$ cat src/rtl/hamming_74_encode_inject.sv
// Hamming(7,4) encoder stage with single-bit fault injection.
// Encodes a 4-bit message into codeword bits [7:1] (parity at 1, 2, 4), optionally
// flips one bit, and presents the result through a one-deep valid/ready register.
// Injection modes: off, one-shot (armed by a trigger), periodic, and walking.
module hamming_74_encode_inject #(
    parameter int INJ_PERIOD = 8,
    parameter int CNT_W      = 16
) (
    input  logic             clk,
    input  logic             rst_n,
    input  logic [3:0]       in_data,
    input  logic             in_valid,
    output logic             in_ready,
    input  logic [1:0]       inject_mode,
    input  logic [2:0]       inject_idx,
    input  logic             inject_trig,
    output logic [7:1]       out_data,
    output logic             out_valid,
    input  logic             out_ready,
    output logic             out_fault,
    output logic [2:0]       out_fault_pos,
    output logic [CNT_W-1:0] word_cnt,
    output logic [CNT_W-1:0] fault_cnt
);

    typedef enum logic [1:0] {
        MODE_OFF  = 2'b00,
        MODE_ONE  = 2'b01,
        MODE_PER  = 2'b10,
        MODE_WALK = 2'b11
    } mode_t;

    typedef enum logic {
        SHOT_IDLE  = 1'b0,
        SHOT_ARMED = 1'b1
    } shot_t;

    // Last value of the period counter; the word accepted at this count is corrupted.
    localparam logic [7:0] PER_LAST = 8'(INJ_PERIOD - 1);

    mode_t      mode;
    shot_t      shot_state;
    shot_t      shot_next;
    logic       accept;
    logic [7:1] enc;
    logic [2:0] flip_pos;
    logic       do_flip;
    logic [7:1] flip_mask;
    logic [7:0] per_cnt;
    logic       per_last;
    logic [2:0] walk_idx;

    // Codeword layout: data at 3,5,6,7; each parity covers positions whose index has its bit set.
    function automatic logic [7:1] encode(input logic [3:0] d);
        logic [7:1] c;
        c    = '0;
        c[3] = d[0];
        c[5] = d[1];
        c[6] = d[2];
        c[7] = d[3];
        c[1] = c[3] ^ c[5] ^ c[7];
        c[2] = c[3] ^ c[6] ^ c[7];
        c[4] = c[5] ^ c[6] ^ c[7];
        return c;
    endfunction

    assign mode      = mode_t'(inject_mode);
    assign in_ready  = !out_valid || out_ready;
    assign accept    = in_valid && in_ready;
    assign enc       = encode(in_data);
    assign per_last  = (per_cnt == PER_LAST);
    // A zero position means "no flip", so any non-zero 3-bit position is a legal 1..7.
    assign do_flip   = (flip_pos != 3'd0);
    assign flip_mask = do_flip ? (7'd1 << (flip_pos - 3'd1)) : 7'd0;

    // Select which bit (if any) the word accepted this cycle gets flipped at.
    always_comb begin
        // NOTE: every combinational output gets a default first so no path leaves it unassigned (no latch).
        flip_pos = 3'd0;
        case (mode)
            MODE_ONE:  if (shot_state == SHOT_ARMED) flip_pos = inject_idx;
            MODE_PER:  if (per_last) flip_pos = inject_idx;
            MODE_WALK: flip_pos = walk_idx;
            default:   flip_pos = 3'd0;
        endcase
    end

    // One-shot next state: trigger arms from idle, the next accept disarms; leaving the mode disarms.
    always_comb begin
        shot_next = shot_state;
        if (mode != MODE_ONE) begin
            shot_next = SHOT_IDLE;
        end else begin
            case (shot_state)
                SHOT_IDLE:  if (inject_trig) shot_next = SHOT_ARMED;
                SHOT_ARMED: if (accept) shot_next = SHOT_IDLE;
                default:    shot_next = SHOT_IDLE;
            endcase
        end
    end

    // One-shot state register.
    always_ff @(posedge clk) begin
        // NOTE: sequential state uses non-blocking assignments so every register sees pre-edge values.
        if (!rst_n) shot_state <= SHOT_IDLE;
        else        shot_state <= shot_next;
    end

    // Output register: load on accept, release when drained, otherwise hold.
    always_ff @(posedge clk) begin
        if (!rst_n) begin
            out_valid     <= 1'b0;
            out_data      <= '0;
            out_fault     <= 1'b0;
            out_fault_pos <= 3'd0;
        end else if (accept) begin
            out_valid     <= 1'b1;
            out_data      <= enc ^ flip_mask;
            out_fault     <= do_flip;
            out_fault_pos <= flip_pos;
        end else if (out_ready) begin
            out_valid     <= 1'b0;
        end
    end

    // Saturating word and fault counters.
    always_ff @(posedge clk) begin
        if (!rst_n) begin
            word_cnt  <= '0;
            fault_cnt <= '0;
        end else if (accept) begin
            if (word_cnt != '1) word_cnt <= word_cnt + 1'b1;
            if (do_flip && fault_cnt != '1) fault_cnt <= fault_cnt + 1'b1;
        end
    end

    // Period counter: counts accepts in periodic mode, wraps after the corrupted word, idles at 0 otherwise.
    always_ff @(posedge clk) begin
        if (!rst_n) begin
            per_cnt <= 8'd0;
        end else if (mode != MODE_PER) begin
            per_cnt <= 8'd0;
        end else if (accept) begin
            per_cnt <= per_last ? 8'd0 : per_cnt + 8'd1;
        end
    end

    // Walking position: advances 1..7 per accept in walking mode, holds otherwise.
    always_ff @(posedge clk) begin
        if (!rst_n) begin
            walk_idx <= 3'd1;
        end else if (accept && mode == MODE_WALK) begin
            walk_idx <= (walk_idx == 3'd7) ? 3'd1 : walk_idx + 3'd1;
        end
    end

endmodule

$ cat config.mk
export PLATFORM = asap7
export DESIGN_NAME = hamming_74_encode_inject
export DESIGN_NICKNAME = d
export VERILOG_FILES = /design/src/rtl/hamming_74_encode_inject.sv
export SDC_FILE = /design/constraint.sdc
export NUM_CORES = 1
export LEC_CHECK = 0
export BUFFER_PORTS_ARGS = -buffer_cell BUFx4_ASAP7_75t_R
export CAP_MARGIN = 15
export CORE_MARGIN = 0.75
export CORE_UTILIZATION = 51
export CORNER = WC
export DETAILED_ROUTE_END_ITERATION = 16
export GPL_TIMING_DRIVEN = 0
export PLACE_DENSITY = 0.75
export SYNTH_ARGS = -nofsm -noshare
export SYNTH_HDL_FRONTEND = slang
export SYNTH_SLANG_ARGS = --single-unit
$ cat constraint.sdc
# times in ps, capacitances in fF
create_clock -name clk -period 1250 [get_ports clk]
set_input_delay 62.5 -clock clk [delete_from_list [all_inputs] [get_ports clk]]
set_output_delay 62.5 -clock clk [all_outputs]
set_load 0.5 [all_outputs]
* Word level (Yosys, flattened, before mapping)
Index checks and enable logic that the tools add are counted.
** Storage, ports and cells
- Register bits after elaboration :: 56
- Latch bits :: 0
- RAM bits :: 0
- Memory bits (read-only) :: 0
- Input port bits :: 14
- Output and inout bits :: 45
- Word-level logic and storage cells :: 55
- Memories :: 0
** Cells by class
- Add/sub/neg operators :: 5
- $mul :: 0
- Divide/modulo/power cells :: 0
- Magnitude comparators :: 0
- Equal/unequal tests :: 9
- Shift-type cells :: 1
- Multiplexer cells :: 11
- Bitwise logic cells :: 9
- Reductions and logical operators :: 11
** Operators by type and width (number)
- adder 16 x 1 -> 16 bit, second input constant :: 2
- inequality test 16 bit, second input constant :: 2
- two-way mux 3 bit :: 3
- case mux 3 bit (3 select lines) :: 1
- adder 8 x 1 -> 8 bit, second input constant :: 1
- equality test 8 x 3 -> 1 bit, second input constant :: 1
- two-way mux 8 bit :: 1
- two-way mux 7 bit :: 1
- << shifter 1 x 3 -> 7 bit, first input constant :: 1
- XOR 7 bit :: 1
- XOR 1 bit :: 6
- equality test 2 bit, second input constant :: 2
- two-way mux 1 bit :: 4
- AND reduction 2 bit :: 2
- OR reduction 2 bit :: 2
- adder 3 x 1 -> 3 bit, second input constant :: 1
- equality test 3 bit, second input constant :: 1
- logical AND 1 bit :: 3
- nonzero test 3 bit :: 1
- subtractor 3 x 1 -> 3 bit, second input constant :: 1
- equality test 2 x 1 -> 1 bit, second input constant :: 1
- inequality test 2 x 1 -> 1 bit, second input constant :: 1
- inequality test 2 bit, second input constant :: 1
- inverter 1 bit :: 2
- other kinds (4) :: 4

* Logic depth before layout (Yosys ltp)
Gate-level depths: netlist (run 1).
- Depth in word-level cells :: 7
- Gate-level depth with buffers :: 9
- Gate-level depth less buffers :: 6

* Worst setup path after synthesis (run 1)
No wires, ideal clock.
- Path type :: register to register
- Start point :: register per_cnt[4]
- End point :: register fault_cnt[6]
- Library setup time :: 26.9 ps
- Arrival :: 491.6 ps
- Data required time :: 1223.1 ps
- Slack :: 731.5 ps
- Stages on the path, launching flop included :: 10
- Path buffers :: 3
- Clock period less this slack :: 518.5 ps
- Cell sequence :: DFFHQNx1 > AND5x1 > AND5x2 > AO221x1 > BUFx2 > OA31x2 > BUFx6f > AO21x1 > OA211x2 > BUFx6f
** Between the ends
- Cells in the longest elaborated chain, start to end :: 6
** RTL lines
- start, declared :: line 49 : logic [7:0] per_cnt;
- start signal, assigned :: line 144 : per_cnt <= per_last ? 8'd0 : per_cnt + 8'd1;
- equality test 8 x 3 -> 1 bit :: line 71 : assign per_last = (per_cnt == PER_LAST);
- two-way mux 3 bit :: line 82 : MODE_PER: if (per_last) flip_pos = inject_idx;
- case mux 3 bit (3 select lines) :: line 80 : case (mode)
- nonzero test 3 bit :: line 73 : assign do_flip = (flip_pos != 3'd0);
- logical AND 1 bit :: line 133 : if (do_flip && fault_cnt != '1) fault_cnt <= fault_cnt + 1'b1;
- AND reduction 2 bit (no source line)
- end signal, assigned :: line 133
- end, declared :: line 23 : output logic [CNT_W-1:0] fault_cnt
Every way passes these cells.
A chain may end at the register's enable or synchronous reset.

* Worst setup path after layout (run 1)
Ends and elaborated chain as after synthesis.

==> run_results.csv, run 1 <==
group,metric,value,unit
run,max_cap_violations,0,
place,dp_hpwl,594,µm
route,wirelength,785,µm
synthesis,synthesis.area,43.5,µm²
timing,min_period,555,ps
worst_setup_path,critPathArrivalTime,624,ps
route,drt_iter0_drc,73,
floorplanning,core,81.8,µm²
worst_setup_path,timing.rr.start,"per_cnt[4]",
final_layout,nFillCells,462,
synthesis,netlist_top_cells_area,"DFFHQNx1 38%, AND3x1 6.2%, INVx1 5.8%, XNOR2x2 4.8%, OA21x2 4.7%",
global_route,grt_max_degree,17,
timing,slew_headroom,56.5,%
clock_network,cts_tree,"built",
timing,setup_viol,0,
worst_setup_path,critPathKind,"flop to flop",
route,final_antenna_net_count,0,
global_route,overflow,0,
clock_network,clock_path_buffers,2,
final_layout,final_common_cell,"INVx1",
power,leakage,733,nW
final_layout,area_growth,20.2,%
place,place_congestion,0.542,
timing,fin_crit_sh,44.4,%
synthesis,synth_cells,348,
final_layout,layout-drive-gt1-share,39.0,%
final_layout,mostFrequentLayoutCells,"58 x INVx1, 57 x BUFx4, 56 x DFFHQNx1",
global_route,grt_pass1_vias,2942,
clock_network,htree_levels,2,
worst_setup_path,crit_start,"per_cnt[4]",
route,drt_first_pass_iters,3,
route,drcViolationCount,0,
final_layout,num_antenna_cells,0,
synthesis,synth_top_area_share,37.6,%
clock_network,postCtsResizedCells,0,
synthesis,yosysTopAreaCell,"DFFHQNx1",
synthesis,ys_ff_latch,56,
global_route,track_usage,8.60,%
power,p_per_area,1500,nW/µm²
synthesis,syn-mean-instance-area,0.125,µm²
worst_setup_path,r2r-end,"fault_cnt[6]",
timing,worst_slew_pin_slew,139,ps
power,peakVddDrop,0.450,mV
min_path,hp-class,"input pin to flop",
final_layout,final-seq-area,16.3,µm²
final_layout,nets,428,
timing,final-max-slew-violation-count,0,
synthesis,synthDistinctLibCells,29,
final_layout,multi_input_area,23.0,µm²
worst_setup_path,reg2reg_slack,695,ps
floorplanning,die_x,10.7,µm
timing,setup_tns,0,ps
timing,hold_viol,0,
place,placed_area,51.2,µm²
worst_setup_path,required,1319,ps
floorplanning,rows,33,
floorplanning,start_util,53.1,%
route,wl_per_cell,1.63,µm
worst_setup_path,crit_path_end,"fault_cnt[6]",
synthesis,synth_flop_cell,"DFFHQNx1",
clock_network,clkTransAtPathRegs,72,ps
route,via_count,3192,
synthesis,yosysWarnings,1,
worst_setup_path,crit_fanout,10,
global_route,grt_pass1_wl,1280,µm
floorplanning,die_h,10.7,µm
floorplanning,dieArea,115,µm²
clock_network,cts_inserted_buffers,5,
worst_setup_path,critPathCaptureType,"flop",
clock_network,root_buffer,"BUFx2",
status,status,"finished, final reports clean",
synthesis,synth_fp_nets,362,
floorplanning,boundaryPins,59,
synthesis,synth-seq-area-share,37.6,%
clock_network,postCtsSetupBuffers,0,
place,port_buffers,57,
clock_network,cts_sinks,56,
final_layout,fin_area,52.2,µm²
worst_setup_path,ff2ff_path_depth,9,
timing,fmax,1.80,GHz
timing,worst_clock_skew,11.0,ps
route,via_per_inst,6.64,
clock_network,clk_latency,89,ps
synthesis,async_reset_ff_share,0,%
worst_setup_path,worst_setup_path_start_kind,"flop",
timing,rsz0062_at_grt,"false",
-- logic make-up (layout without fill, tap and decap cells) --
group,count (synthesis),count (layout),share of synthesized area [%]
flops,56,56,37.6
xor+xnor,20,20,7.38
simple gates,133,133,28.6
buf+inv,78,145,9.59
compound gates,61,61,16.9
-- stage by stage --
stage               instances  power (mW)  utilization [%]  worst slack [ps]  hold slack, ps
floorplan                 348      0.0538                -               732            65.8
global route              481      0.0807             63.9               676            15.2
finish                    481      0.0784             63.9               695            24.2
global placement          471      0.0577             62.6               707            82.3
detailed placement        471      0.0578             62.6               708            84.3
CTS                       479      0.0786             63.7               691            2.09
-- critical path, cell delays in order (launching register included) --
cell,delay [ps]
DFFHQNx1,117
AND5x1,76
AND5x2,74
AO221x1,44
BUFx2,43
OA31x2,54
BUFx6f,34
AO21x1,31
OA211x2,40
BUFx6f,24
-- registers in the layout (all words and copies together), names as in the netlist --
name           flops
fault_cnt         16
per_cnt            8
out_valid          1
word_cnt          16
walk_idx           3
out_fault_pos      3
out_data           7
out_fault          1
shot_state         1
-- cells in the mapped netlist, types with 2 or more instances --
cell type / n
AND2x2: 12
AND3x1: 31
AND4x1: 4
AO21x1: 13
AO221x1: 3
AO31x2: 4
AOI21x1: 4
AOI221x1: 2
BUFx2: 16
BUFx3: 2
BUFx6f: 2
DFFHQNx1: 56
INVx1: 58
NAND2x1: 20
NOR2x1: 10
OA211x2: 6
OA21x2: 20
OAI21x1: 7
OR2x2: 11
OR3x1: 21
OR4x1: 13
OR5x1: 8
XNOR2x2: 13
XOR2x2: 7
-- worst min-delay path by stage --
| stage | startpoint | end | slack (ps) | cells past startpoint |
|---|---|---|---|---|
| 2_1_floorplan | inject_mode[0] | shot_state | 66 | 1 |
| 3_3_place_gp | fault_cnt[15] | fault_cnt[15] | 82 | 1 |
| 3_5_place_dp | fault_cnt[15] | fault_cnt[15] | 84 | 1 |
| 4_1_cts | inject_mode[0] | shot_state | 2 | 2 |
| 5_1_grt | inject_mode[1] | shot_state | 15 | 3 |
| 6_report | inject_mode[1] | shot_state | 24 | 3 |
-- report_power, final --
part	internal (mW)	switching, mW
Combinational	0.00664	0.00516
Sequential	0.0429	0.000741
Clock	0.00966	0.0125
-- final cells by class --
type | instances | area share, %
tap | 66 | 3.68
multi-input combinational | 214 | 44.0
clock buffer | 8 | 1.70
buffer | 20 | 3.13
timing repair buffer | 59 | 11.4
sequential | 56 | 31.3
inverter | 58 | 4.86
-- layer usage --
metal | routed length, µm | global-route usage, %
M2 | 320 | 20.3
M3 | 371 | 16.9
M4 | 69 | 2.55
M7 | 0 | 0
M5 | 24 | 2.28
M6 | 0 | 0
-- what timing repair did --
item	4_1_cts	5_1_grt
hold buffers	0	2
setup endpoints to repair	0	0
endpoints found under the hold margin	0	2
Power figures use the tool's default switching activity.
==> run 2: changes to the inputs <==
- ABC_AREA: unset -> 1
- PLACE_DENSITY: 0.75 -> 0.74
- clock period: 1250 -> 570 ps (I/O delays scaled with it)
==> run_results.csv, run 2 <==
group,metric,value,unit
status,status,"finished, final reports clean",
route,drt_first_pass_iters,2,
synthesis,synth_top_area_share,32.7,%
timing,rsz0062_at_grt,"false",
synthesis,synth-compound-area-share,22.4,%
route,via_per_inst,5.99,
clock_network,postCtsResizedCells,0,
worst_setup_path,cp.buffers_inverters,2,
worst_setup_path,worst_setup_path_start_kind,"flop",
clock_network,root_buffer,"BUFx2",
floorplanning,dieArea,130,µm²
power,leakage,805,nW
place,place_congestion,0.516,
synthesis,synth_comb_area_leader,"simple AND/OR/NAND/NOR gates",
timing,slew_headroom,58.9,%
run,max_cap_violations,0,
synthesis,synth_common_cells,"84 x INVx1, 56 x DFFHQNx1, 51 x NOR2x1",
clock_network,ctsHoldBuffers,6,
place,dpl.cell_count,555,
power,p_per_area,2920,nW/µm²
timing,worst_slew_pin_slew,132,ps
clock_network,htree_levels,2,
route,final_antenna_net_count,0,
global_route,grt_pass1_wl,1430,µm
synthesis,synth-xor-area-share,7.71,%
clock_network,cts_tree,"built",
synthesis,syn-mean-instance-area,0.117,µm²
worst_setup_path,critPathCaptureType,"flop",
synthesis,synth_flop_cell,"DFFHQNx1",
synthesis,ys_ff_latch,56,
final_layout,area_growth,18.7,%
place,port_buffers,57,
power,peakVddDrop,1.24,mV
min_path,hp-class,"input pin to flop",
worst_setup_path,slowest_stage,"DFFHQNx1",
floorplanning,core,96.1,µm²
synthesis,synthesis.area,49.9,µm²
clock_network,postCtsSetupBuffers,0,
timing,fmax,1.93,GHz
clock_network,cts_sinks,56,
worst_setup_path,critPathArrivalTime,584,ps
clock_network,clock_path_buffers,2,
final_layout,layout-drive-gt1-share,31.5,%
worst_setup_path,critPathKind,"flop to flop",
timing,hold_viol,0,
route,drt_iter0_drc,52,
synthesis,yosysWarnings,1,
route,wl_m4,60,µm
final_layout,mostFrequentLayoutCells,"84 x INVx1, 57 x BUFx4, 56 x DFFHQNx1",
floorplanning,rows,36,
synthesis,yosysTopAreaCell,"DFFHQNx1",
timing,final-max-slew-violation-count,0,
synthesis,async_reset_ff_share,0,%
worst_setup_path,required,637,ps
floorplanning,boundaryPins,59,
power,power,0.173,mW
floorplanning,die_h,11.4,µm
synthesis,synth_cells,426,
floorplanning,start_util,52.0,%
synthesis,netlist_top_cells_area,"DFFHQNx1 33%, NOR2x1 8.9%, NAND2x1 8.2%, AOI21x1 8.2%, XOR2x2 7.7%",
worst_setup_path,cp_common_cell,"AOI21x1",
final_layout,nets,511,
clock_network,clk_latency,90,ps
global_route,overflow,0,
synthesis,synth_fp_nets,440,
global_route,grt_max_degree,17,
final_layout,nFillCells,568,
timing,setup_tns,0,ps
synthesis,synth-simple-area-share,26.7,%
clock_network,clkTransAtPathRegs,80,ps
route,drcViolationCount,0,
timing,setup_viol,0,
clock_network,cts_inserted_buffers,5,
synthesis,yosys.area_share.adder,0,%
route,wl_per_cell,1.46,µm
synthesis,synth-seq-area-share,32.7,%
timing,worst_clock_skew,10.3,ps
worst_setup_path,critPathTopFamily,"compound AO/OA/AOI/OAI gates",
global_route,track_usage,8.51,%
worst_setup_path,crit_fanout,10,
route,wl_m2,335,µm
route,via_count,3413,
place,placed_area,57.9,µm²
synthesis,synthDistinctLibCells,24,
synthesis,yosysMostFrequentCell,"INVx1",
final_layout,top_regs,"fault_cnt (16), word_cnt (16), per_cnt (8)",
floorplanning,die_x,11.4,µm
global_route,grt_pass1_vias,3398,
route,highest_layer,"M5",
place,dp_hpwl,656,µm
final_layout,finalNonFillerCells,570,
route,wirelength,831,µm
worst_setup_path,slowest_delay,113,ps
final_layout,final_common_cell,"INVx1",
final_layout,num_antenna_cells,0,
route,m3WireLength,408,µm
worst_setup_path,crit_chain,"INVx1 > NOR2x1 > NAND2x1 > NOR3x1 > OAI21x1 > AOI21x1 > AOI21x1 > BUFx6f > OAI21x1 > AOI21x1",
timing,min_period,518,ps
final_layout,fin_area,59.3,µm²
timing,fin_crit_sh,90.8,%
==> run 2: cell count changes in the layout (fill, tap and decap cells not counted), moves of 5 or more <==
cell     change
AOI21x1     +31
XOR2x2      +17
INVx1       +26
OR4x1       -12
OR5x1        -8
XNOR2x2     -13
OR3x1       -17
NOR2x1      +41
INVx2        +5
AND3x1      -13
NAND2x1     +27
OR2x2       -11
OAI21x1     +20
==> run 2: final cells by class <==
cell class	instances	area, µm²	share of cell area, %
Buffer	15	1.27	2.14
Clock buffer	8	0.889	1.50
Inverter	89	3.97	6.69
Multi-Input combinational cell	266	28.4	47.9
Sequential cell	56	16.3	27.6
Tap cell	72	2.10	3.54
Timing Repair Buffer	64	6.33	10.7
==> run 2: stage by stage <==
| stage | hold WS, ps | setup WS [ps] | util, % |
|---|---|---|---|
| detailed placement | 84.7 | 71.0 | 60.2 |
| global route | 2.95 | 27.3 | 61.7 |
| global placement | 84.6 | 70.9 | 60.2 |
| floorplan | 45.8 | 114 | - |
| CTS | 2.46 | 52.7 | 61.6 |
| finish | 9.38 | 52.5 | 61.7 |
==> run 2: cells by family (layout without fill, tap and decap cells) <==
family / after synthesis / count (layout)
AOI/OAI and AO/OA: 102 / 102
xor gates and xnor gates: 24 / 24
buffers and inverters: 104 / 176
DFF: 56 / 56
and+or+nand+nor: 140 / 140
==> run 2: tightest hold or removal path: stages <==
cell and delay [ps]:
BUFx4 28, NOR2x1 15, OA21x2 36, BUFx2 27
==> run 2: power breakdown <==
| part | leakage [nW] | internal [mW] | total, mW | switching [mW] |
|---|---|---|---|---|
| Sequential | 145 | 0.0938 | 0.0950 | 0.00109 |
| Clock | 15.1 | 0.0212 | 0.0501 | 0.0289 |
| Combinational | 644 | 0.0138 | 0.0280 | 0.0136 |
==> run 2: worst paths after layout <==
path / startpoint / cells past startpoint / slack [ps] / to
max: per_cnt[3] / 10 / 52 / fault_cnt[12]
min: out_ready / 4 / 9 / out_valid
max reg2reg: per_cnt[3] / 10 / 52 / fault_cnt[12]
min reg2reg: fault_cnt[9] / 1 / 85 / fault_cnt[9]
==> run 2: metal layers <==
metal  global-route usage (%)  up-vias
M1                          -     1449
M2                       19.5     1777
M3                       17.2      152
M4                       2.05       35
M5                       2.45        0
M6                          0        0
M7                          0        -
==> run 3: changes to the inputs <==
- RECOVER_POWER: unset -> 50
==> run_results.csv, run 3 (synthesized netlist as in run 2, its figures left out) <==
group,metric,value,unit
timing,hold_viol,0,
clock_network,clock_path_buffers,2,
global_route,track_usage,8.51,%
worst_setup_path,r2r-end,"fault_cnt[11]",
final_layout,mostFrequentLayoutCells,"89 x INVx1, 57 x BUFx4, 56 x DFFHQNx1",
worst_setup_path,critPathKind,"flop to flop",
final_layout,nets,511,
worst_setup_path,crit_fanout,10,
timing,worst_clock_skew,10.3,ps
clock_network,cts_tree,"built",
min_path,hp-class,"input pin to flop",
timing,slew_headroom,58.9,%
timing,setup_viol,0,
worst_setup_path,required,636,ps
power,p_switching,0.0436,mW
place,port_buffers,57,
route,via_count,3413,
global_route,overflow,0,
worst_setup_path,critPathArrivalTime,595,ps
clock_network,clk_latency,90,ps
worst_setup_path,reg2reg_slack,41,ps
route,wl_per_cell,1.46,µm
route,wirelength,831,µm
final_layout,nFillCells,571,
timing,setup_tns,0,ps
final_layout,area_growth,18.5,%
power,power_frac_seq,54.9,%
worst_setup_path,worst_setup_path_start_kind,"flop",
power,leakage,800,nW
route,final_antenna_net_count,0,
worst_setup_path,critPathCaptureType,"flop",
clock_network,postCtsSetupBuffers,0,
clock_network,clkTransAtPathRegs,80,ps
power,peakVddDrop,1.24,mV
floorplanning,dieArea,130,µm²
power,p_sw_share,25.2,%
floorplanning,die_x,11.4,µm
power,intPower,0.129,mW
floorplanning,boundaryPins,59,
timing,final-max-slew-violation-count,0,
power,p_clk_share,29.0,%
status,status,"finished, final reports clean",
timing,fmax,1.89,GHz
power,combPwrFrac,16.2,%
place,place_congestion,0.516,
route,drt_iter0_drc,52,
power,p_per_area,2930,nW/µm²
clock_network,cts_sinks,56,
final_layout,layout-drive-gt1-share,30.5,%
clock_network,htree_levels,2,
final_layout,num_antenna_cells,0,
min_path,min_from,"out_ready",
route,drcViolationCount,0,
route,drt_first_pass_iters,2,
floorplanning,start_util,52.0,%
power,power,0.173,mW
timing,fin_crit_sh,92.8,%
floorplanning,core,96.1,µm²
place,dp_hpwl,656,µm
route,via_per_inst,5.99,
clock_network,cts_inserted_buffers,5,
global_route,grt_max_degree,17,
run,max_cap_violations,0,
final_layout,final_common_cell,"INVx1",
worst_setup_path,timing.rr.start,"out_valid",
worst_setup_path,ff2ff_path_depth,9,
timing,rsz0062_at_grt,"false",
global_route,grt_pass1_vias,3398,
min_path,hold_depth,4,
timing,min_period,529,ps
final_layout,top_regs,"fault_cnt (16), word_cnt (16), per_cnt (8)",
min_path,holdPathEnd,"out_valid",
floorplanning,die_h,11.4,µm
floorplanning,rows,36,
timing,worst_slew_pin_slew,132,ps
global_route,grt_pass1_wl,1430,µm
clock_network,root_buffer,"BUFx2",
==> run 3: cell types whose count changed in the layout (fill, tap and decap cells not counted) <==
cell	previous run	this run
BUFx2	23	24
BUFx3	2	1
INVx2	5	0
INVx1	84	89
==> run 3: layout make-up <==
| cell class | instances | area (µm²) | share of cell area, % |
|---|---|---|---|
| Buffer | 15 | 1.25 | 2.12 |
| Clock buffer | 8 | 0.889 | 1.50 |
| Inverter | 89 | 3.89 | 6.58 |
| Multi-Input combinational cell | 266 | 28.4 | 48.0 |
| Sequential cell | 56 | 16.3 | 27.6 |
| Tap cell | 72 | 2.10 | 3.55 |
| Timing Repair Buffer | 64 | 6.33 | 10.7 |
==> run 3: repair_timing <==
action | CTS | global route
resized for setup | 0 | 0
hold buffers | 6 | 1
hold endpoints to repair | 3 | 1
setup endpoints to repair | 0 | 0
==> run 3: worst max path at each step <==
| stage | startpoint | to | slack, ps | cells after the start |
|---|---|---|---|---|
| floorplan | fault_cnt[1] | fault_cnt[9] | 114 | 9 |
| global placement | per_cnt[3] | fault_cnt[12] | 71 | 10 |
| detailed placement | per_cnt[3] | fault_cnt[12] | 71 | 10 |
| CTS | per_cnt[3] | fault_cnt[12] | 53 | 10 |
| global route | out_valid | fault_cnt[11] | 16 | 9 |
| finish | out_valid | fault_cnt[11] | 41 | 9 |
==> run 3: stage by stage <==
| step | utilization (%) | area (µm²) | setup slack (ps) | hold slack (ps) | std cells |
|---|---|---|---|---|---|
| 2_1_floorplan | - | 49.9 | 114 | 45.8 | 426 |
| 4_1_cts | 61.6 | 59.2 | 52.7 | 2.46 | 569 |
| 5_1_grt | 61.6 | 59.2 | 16.0 | 2.95 | 570 |
| 3_5_place_dp | 60.2 | 57.9 | 71.0 | 84.7 | 555 |
| 3_3_place_gp | 60.2 | 57.9 | 70.9 | 84.6 | 555 |
| 6_report | 61.6 | 59.2 | 41.0 | 9.38 | 570 |
==> run 3: critical path, stage by stage, from the launching register on <==
cell	delay (ps)
DFFHQNx1	106
OA21x2	43
BUFx2	53
INVx1	65
AOI21x1	51
INVx1	31
AOI21x1	58
BUFx6f	56
NAND2x1	19
AOI21x1	19
==> run 3: power by group through the flow <==
stage | registers (mW) | logic (mW) | clock network [mW]
2_1_floorplan | 0.0986 | 0.0197 | 0
3_3_place_gp | 0.0987 | 0.0274 | 0
3_5_place_dp | 0.0987 | 0.0275 | 0
4_1_cts | 0.0950 | 0.0282 | 0.0508
5_1_grt | 0.0953 | 0.0296 | 0.0531
6_report | 0.0950 | 0.0280 | 0.0501
==> run 3: layer usage <==
| metal | track usage [%] | wire [µm] | vias up |
|---|---|---|---|
| M7 | 0 | 0 | - |
| M6 | 0 | 0 | 0 |
| M5 | 2.45 | 26 | 0 |
| M4 | 2.05 | 60 | 35 |
| M3 | 17.2 | 408 | 152 |
| M2 | 19.5 | 335 | 1777 |
| M1 | - | - | 1449 |
